`src/rtl/fnd_scan_controller.sv`:
```
// Multiplexed seven-segment scan controller with tear-free frame loading.
// Define FND_ZERO_BLANK_EN to blank leading zero digits.
module fnd_scan_controller #(
  parameter int DIGITS  = 4,
  parameter int CLK_DIV = 100000
) (
  input  logic                  i_clk,
  input  logic                  i_reset_n,
  input  logic                  i_en,
  input  logic                  i_load,
  input  logic [4*DIGITS-1:0]   i_value,
  input  logic [DIGITS-1:0]     i_dp,
  output logic [DIGITS-1:0]     o_digit,
  output logic [7:0]            o_font,
  output logic                  o_pending,
  output logic                  o_tick,
  output logic                  o_frame
);

  localparam int PW = (CLK_DIV > 1) ? $clog2(CLK_DIV) : 1;
  localparam int IW = $clog2(DIGITS);

  logic [PW-1:0]         presc_q, presc_d;
  logic [IW-1:0]         idx_q, idx_d;
  logic [4*DIGITS-1:0]   shadow_val_q, shadow_val_d;
  logic [DIGITS-1:0]     shadow_dp_q, shadow_dp_d;
  logic [4*DIGITS-1:0]   disp_val_q, disp_val_d;
  logic [DIGITS-1:0]     disp_dp_q, disp_dp_d;
  logic                  pending_q, pending_d;
  logic [DIGITS-1:0]     digit_q, digit_d;
  logic [7:0]            font_q, font_d;
  logic                  tick_q, tick_d;
  logic                  frame_q, frame_d;

  logic                  wrap;
  logic [3:0]            nib;
  logic                  dp_sel;
  logic                  blank;
  logic [DIGITS-1:0]     lz;
`ifdef FND_ZERO_BLANK_EN
  logic                  hz;
`endif

  function automatic logic [7:0] seg7(input logic [3:0] n);
    logic [7:0] s;
    case (n)
      4'h0: s = 8'hC0;
      4'h1: s = 8'hF9;
      4'h2: s = 8'hA4;
      4'h3: s = 8'hB0;
      4'h4: s = 8'h99;
      4'h5: s = 8'h92;
      4'h6: s = 8'h82;
      4'h7: s = 8'hF8;
      4'h8: s = 8'h80;
      4'h9: s = 8'h90;
      4'hA: s = 8'h88;
      4'hB: s = 8'h83;
      4'hC: s = 8'hC6;
      4'hD: s = 8'hA1;
      4'hE: s = 8'h86;
      default: s = 8'h8E;
    endcase
    return s;
  endfunction

  always_comb begin
    tick_d  = (presc_q == PW'(CLK_DIV - 1));
    wrap    = tick_d && (idx_q == IW'(DIGITS - 1));
    frame_d = wrap;
    presc_d = tick_d ? '0 : presc_q + PW'(1);
    idx_d   = idx_q;
    if (tick_d) idx_d = wrap ? '0 : idx_q + IW'(1);

    shadow_val_d = shadow_val_q;
    shadow_dp_d  = shadow_dp_q;
    disp_val_d   = disp_val_q;
    disp_dp_d    = disp_dp_q;
    pending_d    = pending_q;
    if (i_load) begin
      shadow_val_d = i_value;
      shadow_dp_d  = i_dp;
    end
    // A load on the boundary edge bypasses the shadow stage entirely.
    if (wrap) begin
      disp_val_d = i_load ? i_value : shadow_val_q;
      disp_dp_d  = i_load ? i_dp : shadow_dp_q;
      pending_d  = 1'b0;
    end else if (i_load) begin
      pending_d = 1'b1;
    end

    lz = '0;
`ifdef FND_ZERO_BLANK_EN
    hz = 1'b1;
    for (int k = DIGITS - 1; k >= 1; k--) begin
      hz    = hz & (disp_val_d[4*k +: 4] == 4'h0);
      lz[k] = hz;
    end
`endif

    nib    = '0;
    dp_sel = 1'b0;
    blank  = 1'b0;
    for (int k = 0; k < DIGITS; k++) begin
      if (idx_d == IW'(k)) begin
        nib    = disp_val_d[4*k +: 4];
        dp_sel = disp_dp_d[k];
        blank  = lz[k];
      end
    end

    font_d = blank ? 8'hFF : seg7(nib);
    if (dp_sel) font_d[7] = 1'b0;
    digit_d = ~(DIGITS'(1) << idx_d);
    if (!i_en) begin
      font_d  = 8'hFF;
      digit_d = '1;
    end
  end

  always_ff @(posedge i_clk or negedge i_reset_n) begin
    if (!i_reset_n) begin
      presc_q      <= '0;
      idx_q        <= '0;
      shadow_val_q <= '0;
      shadow_dp_q  <= '0;
      disp_val_q   <= '0;
      disp_dp_q    <= '0;
      pending_q    <= 1'b0;
      digit_q      <= '1;
      font_q       <= 8'hFF;
      tick_q       <= 1'b0;
      frame_q      <= 1'b0;
    end else begin
      presc_q      <= presc_d;
      idx_q        <= idx_d;
      shadow_val_q <= shadow_val_d;
      shadow_dp_q  <= shadow_dp_d;
      disp_val_q   <= disp_val_d;
      disp_dp_q    <= disp_dp_d;
      pending_q    <= pending_d;
      digit_q      <= digit_d;
      font_q       <= font_d;
      tick_q       <= tick_d;
      frame_q      <= frame_d;
    end
  end

  assign o_digit   = digit_q;
  assign o_font    = font_q;
  assign o_pending = pending_q;
  assign o_tick    = tick_q;
  assign o_frame   = frame_q;

endmodule

```
`config.mk`:
```
export PLATFORM = ihp-sg13g2
export DESIGN_NAME = fnd_scan_controller
export DESIGN_NICKNAME = d
export VERILOG_FILES = /design/src/rtl/fnd_scan_controller.sv
export SDC_FILE = /design/constraint.sdc
export NUM_CORES = 1
export LEC_CHECK = 0
export ABC_CLOCK_PERIOD_IN_PS = 2700
export BUFFER_PORTS_ARGS = -buffer_cell sg13g2_buf_1
export CAP_MARGIN = 20
export CORE_ASPECT_RATIO = 0.9
export CORE_UTILIZATION = 25
export CTS_CLUSTER_DIAMETER = 100
export DETAILED_ROUTE_END_ITERATION = 8
export GPL_ROUTABILITY_DRIVEN = 0
export PLACE_DENSITY_LB_ADDON = 0.08
export REMOVE_ABC_BUFFERS = 1
export SYNTH_ARGS = -nofsm -noshare
export SYNTH_HDL_FRONTEND = slang
export SYNTH_SLANG_ARGS = --single-unit
```
`constraint.sdc`:
```
create_clock -name i_clk -period 2.7 [get_ports i_clk]
set_input_delay 0.54 -clock i_clk [delete_from_list [all_inputs] [get_ports i_clk]]
set_output_delay 0.54 -clock i_clk [all_outputs]
set_load 0.05 [all_outputs]
```
# After elaboration in Yosys (flattened, before gate mapping)
# Memory sizes are Yosys's and may differ from the RTL's.
# Cells that the tools add are included.
# word_totals
latchBits	0
register_bits	74
mem_bits_ro	112
ram_bits	0
mem_count	1
out_inout_bits	15
# op_classes
eq_ne	5
reduce_logical	3
div	0
mul	0
n_lt_le_gt_ge	0
mux	20
add_sub_neg	2
shift	1
n_bitwise	1
# mem_list
memory	depth	width	read_ports	rd_ports_with_merged_regs	wr	line	rtl
(name not given)	16	7	1	0	0	46	case (n)
# ops
cell	n
$mux 16	2
$mux 4	7
$add 17x1->17 const B	1
$eq 17x17->1 const B	1
$mux 17	1
$mux 8	1
$mux 1	7
$eq 2x2->1 const B	3
$mux 2	2
$not 4->4	1
$shl 1x2->4 const A	1
$add 2x1->2 const B	1
$eq 2x1->1 const B	1
$logic_not 2->1	1
$reduce_bool 2->1	1
$logic_and 1x1->1	1

# Depth between registers and ports, before layout
# Gate-level depths: netlist of the first run.
# logic_depth
word_depth	11
depth_mapped	12
depth_no_buf	10

# Least setup slack after synthesis of the first run
# OpenSTA, ideal clock, no wires.
# synth_path
path_type	input to register
start	input i_load
end	register font_q[0], in the netlist o_font[0]
cell_stages	9
t_required_ns	2.562
setup_time_ns	0.138
slack_ns	1.014
t_arrival_ns	1.548
n_path_buf	2
cell_sequence	buf_1 a21oi_1 nor4_1 a221oi_1 o21ai_1 buf_4 xnor2_1 o21ai_1 a221oi_1
# synth_via
elab_chain_cells	8
# synth_lines
element	line	rtl
from (decl)	10	input logic i_load,
$mux 16 (*)	--	
$mux 16 (*)	85	if (wrap) begin
$mux 4 (3 in series)	106	if (idx_d == IW'(k)) begin
$mux 4 (*)	106	
$mem_v2 16x7 (*)	--	
$mux 8 (*)	116	if (!i_en) begin
to (signal assigned)	144	font_q <= font_d;
to (decl)	31	logic [7:0] font_q, font_d;
# Mark *: on every way between the ends. The rest lies on a longest branch, timed or not.
# A chain may end at the register's enable or synchronous reset.

# Worst setup path in the final report of the first run
# layout_path
start	register presc_q[0]
end	register font_q[0], in the netlist o_font[0]
# layout_via
elab_chain_cells	11
word_cells_on_any_way	15
cone_classes	4 x eq/ne; 8 x mux; 2 x reduce/logical; 1 x memory
# layout_lines
element	line	rtl
from (decl)	23	logic [PW-1:0] presc_q, presc_d;
from (signal assigned)	136	presc_q <= presc_d;
$eq 17x17->1 (*)	68	tick_d = (presc_q == PW'(CLK_DIV - 1));
$logic_and 1x1->1	69	wrap = tick_d && (idx_q == IW'(DIGITS - 1));
$mux 2 (2 in series)	73	if (tick_d) idx_d = wrap ? '0 : idx_q + IW'(1);
$logic_not 2->1	106	
$mux 4 (3 in series)	106	
$mux 4 (*)	106	
$mem_v2 16x7 (*)	--	
$mux 8 (*)	116	
# Marks and branches as above.

==> results.json, run 1 <==
{
  "status": "finished with violations",
  "violations": "fanout limit",
  "synth_area_per_cell_um2": 21.2,
  "cp.required_ps": 2850,
  "ys_types": 37,
  "metal2_length_um": 5320,
  "synth-simple-area-share_pct": 12.8,
  "postCtsSetupRepairBufs": 0,
  "area_growth_pct": 16.4,
  "n_tap_cell": 0,
  "fin_hold_ws_ps": 277,
  "synth-xor-area-share_pct": 4.16,
  "clkTransAtPathRegs_ps": 30,
  "cp_max_fo": 7,
  "wl_per_cell_um": 29.1,
  "end_kind": "flop",
  "synth_comb_area_leader": "multiplexers",
  "peakVddDrop_mv": 5.15,
  "synthMuxAreaShare_pct": 15.2,
  "dieHeight_um": 185,
  "p_leak_nw": 1120,
  "cts_buffer_depth": 2,
  "yosysSeqAreaShare_pct": 57.8,
  "post-route-util_pct": 29.7,
  "crit_type": "flop to flop",
  "antenna_found_initial": 0,
  "cp.arrival_ps": 2180,
  "pre_cts_ws_ps": 537,
  "finalClockSkew_ps": 10.4,
  "final_hold_viol_count": 0,
  "final_common_cell": "dfrbpq_1",
  "seq_area_mm2": 0.00363,
  "io_pins": 39,
  "grtUsageTotal_pct": 4.17,
  "synth_compound_area_share_pct": 4.11,
  "rsz0062_at_grt": "no",
  "slew_headroom_pct": 89.4,
  "finalSetupViolCount": 0,
  "fin_nets": 386,
  "ys.warnings.count": 1,
  "drv_fanout": 1,
  "num_antenna_cells": 0,
  "worstHoldStart": "presc_q[3]",
  "port_buffers": 38,
  "post-route-worst-setup-slack_ps": 673,
  "worst_pin_slew_ps": 266,
  "timing.rr.end": "o_font[0]",
  "cts-root-buf": "buf_8",
  "cts_hold_buf": 0,
  "clk_latency_ps": 300,
  "drtIter0Drc": 57,
  "dp_hpwl_um": 8010,
  "hold_end": "presc_q[3]",
  "grt_pass1_wl_um": 16700,
  "grt_max_degree": 17,
  "rr_worst_depth": 10,
  "powerDensity_mw_per_mm2": 390,
  "ys_top_cells_by_area": "dfrbpq_1 58%, mux2_1 13%, xnor2_1 2.5%",
  "start_kind": "flop",
  "tns_ps": 0,
  "via_count": 2191,
  "cts_buffers": 17,
  "start_util_pct": 25.6,
  "grt_pass1_vias": 2482,
  "syn-cell-area_mm2": 0.00628,
  "ant_nets": 0,
  "overflow": 0,
  "yosysTopAreaCell": "dfrbpq_1",
  "synth_cells": 296,
  "layout_min_cycle_time_ps": 2030,
  "dr_wl_metal4_um": 32,
  "cts_tree": "built",
  "cap_violations": 0,
  "synth_top_area_share_pct": 57.8,
  "cts_resized": 0,
  "drive_above_1_share_pct": 11.2,
  "cts.sinks": 74,
  "worstReg2RegStart": "presc_q[0]",
  "dr.pass1.iters": 4,
  "fill_cells": 1619,
  "via_per_inst": 5.99,
  "routed_wl_um": 10600,
  "htreeDepth": 4,
  "reg2reg_slack_ps": 670,
  "row_count": 39,
  "multi_input_area_mm2": 0.00228,
  "synth_seq_cells": 74,
  "die_w_um": 202,
  "maxSlewViolCount": 0,
  "core_area_mm2": 0.0246,
  "wl_metal3_um": 5280,
  "hp-class": "flop to flop",
  "holdPathStages": 1,
  "drc_errors": 0,
  "finalCritPeriodShare_pct": 75.1,
  "die-area_mm2": 0.0374,
  "timing.fmax_ghz": 0.493,
  "final_cell_mix": "74 x dfrbpq_1, 58 x buf_1, 46 x mux2_1"
}
## cells in the mapped netlist, drive strengths merged
master / n
o21ai: 12
xnor2: 11
nor4: 4
and2: 3
or2: 4
nand2: 20
nand4: 3
nor2: 12
dfrbpq: 74
nor3: 8
nand3: 10
buf: 15
nor2b: 4
xor2: 7
a221oi: 5
a21o: 1
a21oi: 7
inv: 27
or4: 3
or3: 2
nand2b: 7
nand3b: 1
and4: 2
mux2: 52
and3: 2
## cell families (layout without fill, tap and decap cells)
family,count (synthesis),after routing
compound gates,25,25
xor+xnor,18,18
buf+inv,42,112
mux,52,52
simple gates,85,85
flops,74,74
## where the power goes
group / switching (mW) / internal [mW]
Clock: 0.370 / 0.892
Combinational: 0.0485 / 0.0298
Sequential: 0.00544 / 1.50
Total: 0.424 / 2.42
## registers in the layout, summed over array words and instances, names as in the netlist
signal,flops
presc_q,17
disp_val_q,16
o_font,8
idx_q,2
o_tick,1
shadow_dp_q,4
o_digit,4
o_pending,1
o_frame,1
shadow_val_q,16
disp_dp_q,4
## stage by stage
step / power, mW / instances / cell area [um^2]
after floorplan: 1.55 / 281 / 6070
after global placement: 1.60 / 343 / 6520
after detailed placement: 1.60 / 343 / 6520
after CTS: 2.88 / 366 / 7300
after global routing: 2.93 / 366 / 7300
final: 2.85 / 366 / 7300
## worst max-delay path: stages, from the launching register on
cell      delay [ps]
dfrbpq_1         220
and4_2           230
nand2_2          100
or4_1            340
inv_8             70
xnor2_1          160
o21ai_1          260
buf_1            200
xnor2_1          120
o21ai_1           70
a221oi_1         110
## worst max path at each step
stage               startpoint         to  slack, ps  cells after the start
floorplan           presc_q[0]  o_font[0]        910                      9
global placement        i_load  o_font[0]        550                     11
detailed placement      i_load  o_font[0]        540                     11
CTS                 presc_q[0]  o_font[0]        660                     10
global route        presc_q[6]  o_font[0]        480                     10
finish              presc_q[0]  o_font[0]        670                     10
## layout make-up
class / count / area share [%]
clock inverters: 6 / 0.447
inverters: 27 / 2.24
clock buffers: 17 / 10.3
multi-input cells: 180 / 31.2
repair buffers: 62 / 6.26
flip-flops and latches: 74 / 49.6
## routing by layer
layer	vias to the layer above	GRT usage (%)	share of wire, %
Metal5	-	0	0
Metal4	0	0	0.30
Metal3	11	7.45	50
Metal2	978	9.45	50
Metal1	1202	-	-
Note: power is estimated with default switching activity, not from simulation.
==> run 2, diff against run 1 <==
--- a/config.mk
+++ b/config.mk
@@ -5,7 +5,7 @@
 export SDC_FILE = /design/constraint.sdc
 export NUM_CORES = 1
 export LEC_CHECK = 0
-export ABC_CLOCK_PERIOD_IN_PS = 2700
+export ABC_CLOCK_PERIOD_IN_PS = 2100
 export BUFFER_PORTS_ARGS = -buffer_cell sg13g2_buf_1
 export CAP_MARGIN = 20
 export CORE_ASPECT_RATIO = 0.9
==> constraint.sdc (replaced) <==
create_clock -name i_clk -period 2.1 [get_ports i_clk]
set_input_delay 0.42 -clock i_clk [delete_from_list [all_inputs] [get_ports i_clk]]
set_output_delay 0.42 -clock i_clk [all_outputs]
set_load 0.05 [all_outputs]
==> run 2 against run 1 <==
  * Non-clock buffer count grew 5
  * Clock-buffer cell count is the same
  * Fmax is 7.8% higher
  * Clock skew fell by 6.0 ps
  * Highest routed layer unchanged
  * Largest cell class unchanged
  * Clock power grew 29%
  * Sequential power grew 29%
  * Worst setup slack worse by 450 ps
  * Critical path depth did not move
  * Global-route usage barely moved
  * Sequential share of layout area decreased by 0.31 points
  * The run still ends with fanout limit unresolved
  * Critical endpoint is now o_font[3]
==> results.json, run 2 (synthesis gave the netlist of run 1 again) <==
{
  "ant_nets": 0,
  "largest_register": "presc_q",
  "critPathLaunch": "presc_q[0]",
  "fin_nets": 391,
  "core_area_mm2": 0.0246,
  "cts_tree": "built",
  "powerDensity_mw_per_mm2": 498,
  "timing.fmax_ghz": 0.532,
  "end_kind": "flop",
  "largest_registers": "presc_q (17), disp_val_q (16), shadow_val_q (16)",
  "cp.arrival_ps": 2050,
  "wl_per_cell_um": 28.9,
  "clkTransAtPathRegs_ps": 30,
  "placed_area_mm2": 0.00657,
  "hp-class": "flop to flop",
  "dp_hpwl_um": 8230,
  "multi_input_area_mm2": 0.00228,
  "finalSetupViolCount": 0,
  "grtUsagemetal3_pct": 7.43,
  "port_buffers": 38,
  "violations": "fanout limit",
  "maxSlewViolCount": 0,
  "worstReg2RegStart": "presc_q[0]",
  "via_per_inst": 6.05,
  "rsz0062_at_grt": "no",
  "grt_util_metal4_pct": 0,
  "htreeDepth": 4,
  "clk_latency_ps": 300,
  "n_tap_cell": 0,
  "postCtsSetupRepairBufs": 0,
  "peakVddDrop_mv": 5.45,
  "final_cells": 371,
  "finalClockSkew_ps": 4.40,
  "cap_violations": 0,
  "drc_errors": 0,
  "p_leak_nw": 1110,
  "row_count": 39,
  "via_count": 2246,
  "grtUsageTotal_pct": 4.21,
  "layout_min_cycle_time_ps": 1880,
  "top_usage_layer": "Metal2",
  "cts_buffer_depth": 2,
  "cts_buffers": 17,
  "slew_headroom_pct": 88.7,
  "crit_type": "flop to flop",
  "routed_wl_um": 10700,
  "rr_worst_depth": 10,
  "p_total_mw": 3.66,
  "seq_area_mm2": 0.00363,
  "cp_max_fo": 8,
  "worst_pin_slew_ps": 283,
  "cts-root-buf": "buf_8",
  "drv_fanout": 1,
  "reg2reg_slack_ps": 220,
  "drtIter0Drc": 91,
  "final_common_cell": "dfrbpq_1",
  "cts_hold_buf": 0,
  "drive_above_1_share_pct": 11.6,
  "dieHeight_um": 185,
  "cp.required_ps": 2270,
  "final_cell_mix": "74 x dfrbpq_1, 61 x buf_1, 46 x mux2_1",
  "crit_end": "o_font[3]",
  "grt_max_degree": 17,
  "final_hold_viol_count": 0,
  "fill_cells": 1638,
  "die_w_um": 202,
  "timing.rr.end": "o_font[3]",
  "cts_resized": 0,
  "largest_reg_flops": 17,
  "num_antenna_cells": 0,
  "io_pins": 39,
  "final_area_mm2": 0.00735,
  "dpl.cell_count": 348,
  "dr.pass1.iters": 4,
  "holdPathStages": 1,
  "finalCritPeriodShare_pct": 89.5,
  "grt_pass1_vias": 2565,
  "area_growth_pct": 17.1,
  "cts.sinks": 74,
  "grt_pass1_wl_um": 16900,
  "start_util_pct": 25.6,
  "grt_use_metal2_pct": 9.65,
  "overflow": 0,
  "die-area_mm2": 0.0374,
  "tns_ps": 0,
  "antenna_found_initial": 0,
  "status": "finished with violations",
  "start_kind": "flop"
}
run 2: cell count changes in the layout (fill, tap and decap cells not counted), sizes merged:
cell | previous run | this run
buf | 79 | 84
run 2: how the worst min path moves through the flow:
stage                 startpoint          endpoint  slack, ps
global route         i_value[10]  shadow_val_q[10]        290
global placement    disp_dp_q[0]      disp_dp_q[0]        280
finish                presc_q[3]        presc_q[3]        280
detailed placement    presc_q[3]        presc_q[3]        270
floorplan             presc_q[3]        presc_q[3]        260
CTS                   presc_q[3]        presc_q[3]        280
run 2: report_power, final:
part	switching, mW	total (mW)	internal, mW
combinational	0.0638	0.102	0.0385
clock	0.473	1.62	1.15
sequential	0.00748	1.93	1.93
run 2: metrics by stage:
stage	utilization [%]	setup slack, ps	hold slack (ps)
6_report	29.9	220	282
3_3_place_gp	26.7	198	275
4_1_cts	29.9	191	282
2_1_floorplan	-	309	259
5_1_grt	29.9	71.0	293
3_5_place_dp	26.7	199	274
run 2: layer usage:
layer | up-vias | wire, um | share of wire, %
Metal3 | 4 | 5410 | 50
Metal4 | 0 | 27 | 0.25
Metal1 | 1213 | - | -
Metal2 | 1029 | 5280 | 49
Metal5 | - | 0 | 0
run 2: worst max-delay path, cell delays in order (launching register included):
cell	delay [ps]
dfrbpq_1	220
and4_2	230
nand2_2	100
or4_1	280
buf_1	160
mux2_2	180
nand2_2	120
buf_1	170
xnor2_1	120
o21ai_1	100
a21oi_1	70
run 2: area by class of cell:
type                            instances  share of cell area, %
Sequential cell                        74                   49.3
Multi-Input combinational cell        180                   31.0
Inverter                               27                   2.22
Clock inverter                          6                  0.444
Timing Repair Buffer                   67                   6.84
Clock buffer                           17                   10.2
==> run 3, diff against run 2 <==
--- a/config.mk
+++ b/config.mk
@@ -9,6 +9,7 @@
 export BUFFER_PORTS_ARGS = -buffer_cell sg13g2_buf_1
 export CAP_MARGIN = 20
 export CORE_ASPECT_RATIO = 0.9
+export CORE_MARGIN = 20
 export CORE_UTILIZATION = 25
 export CTS_CLUSTER_DIAMETER = 100
 export DETAILED_ROUTE_END_ITERATION = 8
==> run 3 against run 2 <==
  * The run still ends with fanout limit unresolved
  * Total power is 0.21% higher
  * Worst setup slack worse by 44 ps
  * Sequential power hardly changed
  * Global-route usage is 0.21 points lower
  * Combinational power hardly changed
  * Fmax is 2.3% lower
  * Routed wire length is 1.5% higher
  * Hold slack worse by 2.5 ps
==> results.json, run 3 (synthesis gave the netlist of run 1 again) <==
{
  "p_leak_nw": 1120,
  "via_count": 2229,
  "n_tap_cell": 0,
  "drc_errors": 0,
  "clkPwrFrac_pct": 44.4,
  "dp_hpwl_um": 8420,
  "worstHoldStart": "presc_q[3]",
  "comb_power_share_pct": 2.8,
  "cts_buffer_depth": 2,
  "worstReg2RegStart": "presc_q[15]",
  "dr.pass1.iters": 4,
  "finalCritPeriodShare_pct": 91.6,
  "pre_cts_ws_ps": 119,
  "port_buffers": 38,
  "largest_registers": "presc_q (17), disp_val_q (16), shadow_val_q (16)",
  "post-route-worst-setup-slack_ps": 176,
  "grtUsageTotal_pct": 3.99,
  "area_growth_pct": 17.7,
  "drtIter0Drc": 80,
  "overflow": 0,
  "peakVddDrop_mv": 3.80,
  "via_per_inst": 5.98,
  "routed_wl_um": 10900,
  "cts_hold_buf": 0,
  "reg2reg_slack_ps": 180,
  "crit_type": "flop to flop",
  "violations": "fanout limit",
  "dieHeight_um": 190,
  "crit_chain": "nand3b_1 -> or4_1 -> or4_2 -> inv_8 -> buf_1 -> mux2_2 -> and2_1 -> nor2_1 -> o21ai_1 -> a221oi_1",
  "finalSetupViolCount": 0,
  "slew_headroom_pct": 87.7,
  "cp.arrival_ps": 2070,
  "core_area_mm2": 0.0246,
  "postCtsSetupRepairBufs": 0,
  "timing.fmax_ghz": 0.520,
  "largest_reg_flops": 17,
  "cp_max_fo": 7,
  "start_util_pct": 25.6,
  "grt_pass1_vias": 2469,
  "cts.sinks": 74,
  "end_kind": "flop",
  "die-area_mm2": 0.0394,
  "finalClockSkew_ps": 5.58,
  "drive_above_1_share_pct": 12.3,
  "p_switching_mw": 0.549,
  "worst-path-buf-inv": 2,
  "hold_end": "presc_q[3]",
  "die_w_um": 207,
  "antenna_found_initial": 0,
  "cap_violations": 0,
  "rsz0062_at_grt": "no",
  "clkTransAtPathRegs_ps": 30,
  "status": "finished with violations",
  "grt_max_degree": 17,
  "timing.rr.end": "o_font[5]",
  "cp.required_ps": 2240,
  "cp_slowest_cell": "or4_2",
  "hp-class": "flop to flop",
  "fin_hold_ws_ps": 280,
  "final_hold_viol_count": 0,
  "drv_fanout": 1,
  "max_stage_delay_ps": 380,
  "htreeDepth": 4,
  "cts_buffers": 17,
  "num_antenna_cells": 0,
  "holdPathStages": 1,
  "cts_tree": "built",
  "power_frac_seq_pct": 52.8,
  "maxSlewViolCount": 0,
  "powerDensity_mw_per_mm2": 496,
  "rr_worst_depth": 10,
  "start_kind": "flop",
  "fin_nets": 393,
  "p_int_mw": 3.11,
  "grt_pass1_wl_um": 16700,
  "ant_nets": 0,
  "clk_latency_ps": 300,
  "largest_register": "presc_q",
  "path_delay_family": "simple AND/OR/NAND/NOR gates",
  "switching_share_pct": 15.0,
  "wl_per_cell_um": 29.2,
  "io_pins": 39,
  "final_cell_mix": "74 x dfrbpq_1, 61 x buf_1, 46 x mux2_1",
  "worst_pin_slew_ps": 308,
  "tns_ps": 0,
  "layout_min_cycle_time_ps": 1920,
  "row_count": 39,
  "final_common_cell": "dfrbpq_1",
  "cts-root-buf": "buf_8"
}
-- run 3: worst max-delay path by stage --
stage                      from        end  slack, ps  cells past startpoint
detailed placement       i_load  o_font[5]        120                      9
finish              presc_q[15]  o_font[5]        180                     10
CTS                  presc_q[0]  o_font[5]        140                     10
floorplan            presc_q[0]  o_font[0]        310                      9
global route        presc_q[15]  o_font[5]         20                     10
global placement         i_load  o_font[5]         70                      9
-- run 3: final cells by class --
cell class,instances,area [um^2]
fillers,1611,17200
flip-flops and latches,74,3630
multi-input cells,180,2280
clock buffers,17,749
repair buffers,69,535
inverters,27,163
clock inverters,6,32.7
-- run 3: metal layers --
| layer | GRT usage, % | routed length [um] |
|---|---|---|
| Metal4 | 0 | 13 |
| Metal2 | 8.95 | 5520 |
| Metal5 | 0 | 0 |
| Metal3 | 7.18 | 5350 |
-- run 3: power by group through the flow --
| stage | registers (mW) | logic, mW | clock network, mW |
|---|---|---|---|
| floorplan | 1.95 | 0.0495 | 0 |
| global placement | 1.95 | 0.110 | 0 |
| detailed placement | 1.95 | 0.109 | 0 |
| CTS | 1.93 | 0.109 | 1.66 |
| global route | 1.94 | 0.118 | 1.72 |
| finish | 1.93 | 0.104 | 1.63 |
-- run 3: what timing repair did --
action                                  CTS  global route
resized for setup                         0             1
hold endpoints to repair                  0             0
endpoints found under the setup margin    0             1
-- run 3: per-stage QoR --
| step | utilization, % | std cells | power [mW] | instance area, um^2 |
|---|---|---|---|---|
| floorplan | - | 281 | 2.00 | 6070 |
| global placement | 26.9 | 350 | 2.06 | 6600 |
| detailed placement | 26.9 | 350 | 2.06 | 6600 |
| CTS | 30.1 | 373 | 3.71 | 7380 |
| global route | 30.1 | 373 | 3.77 | 7380 |
| finish | 30.1 | 373 | 3.67 | 7380 |
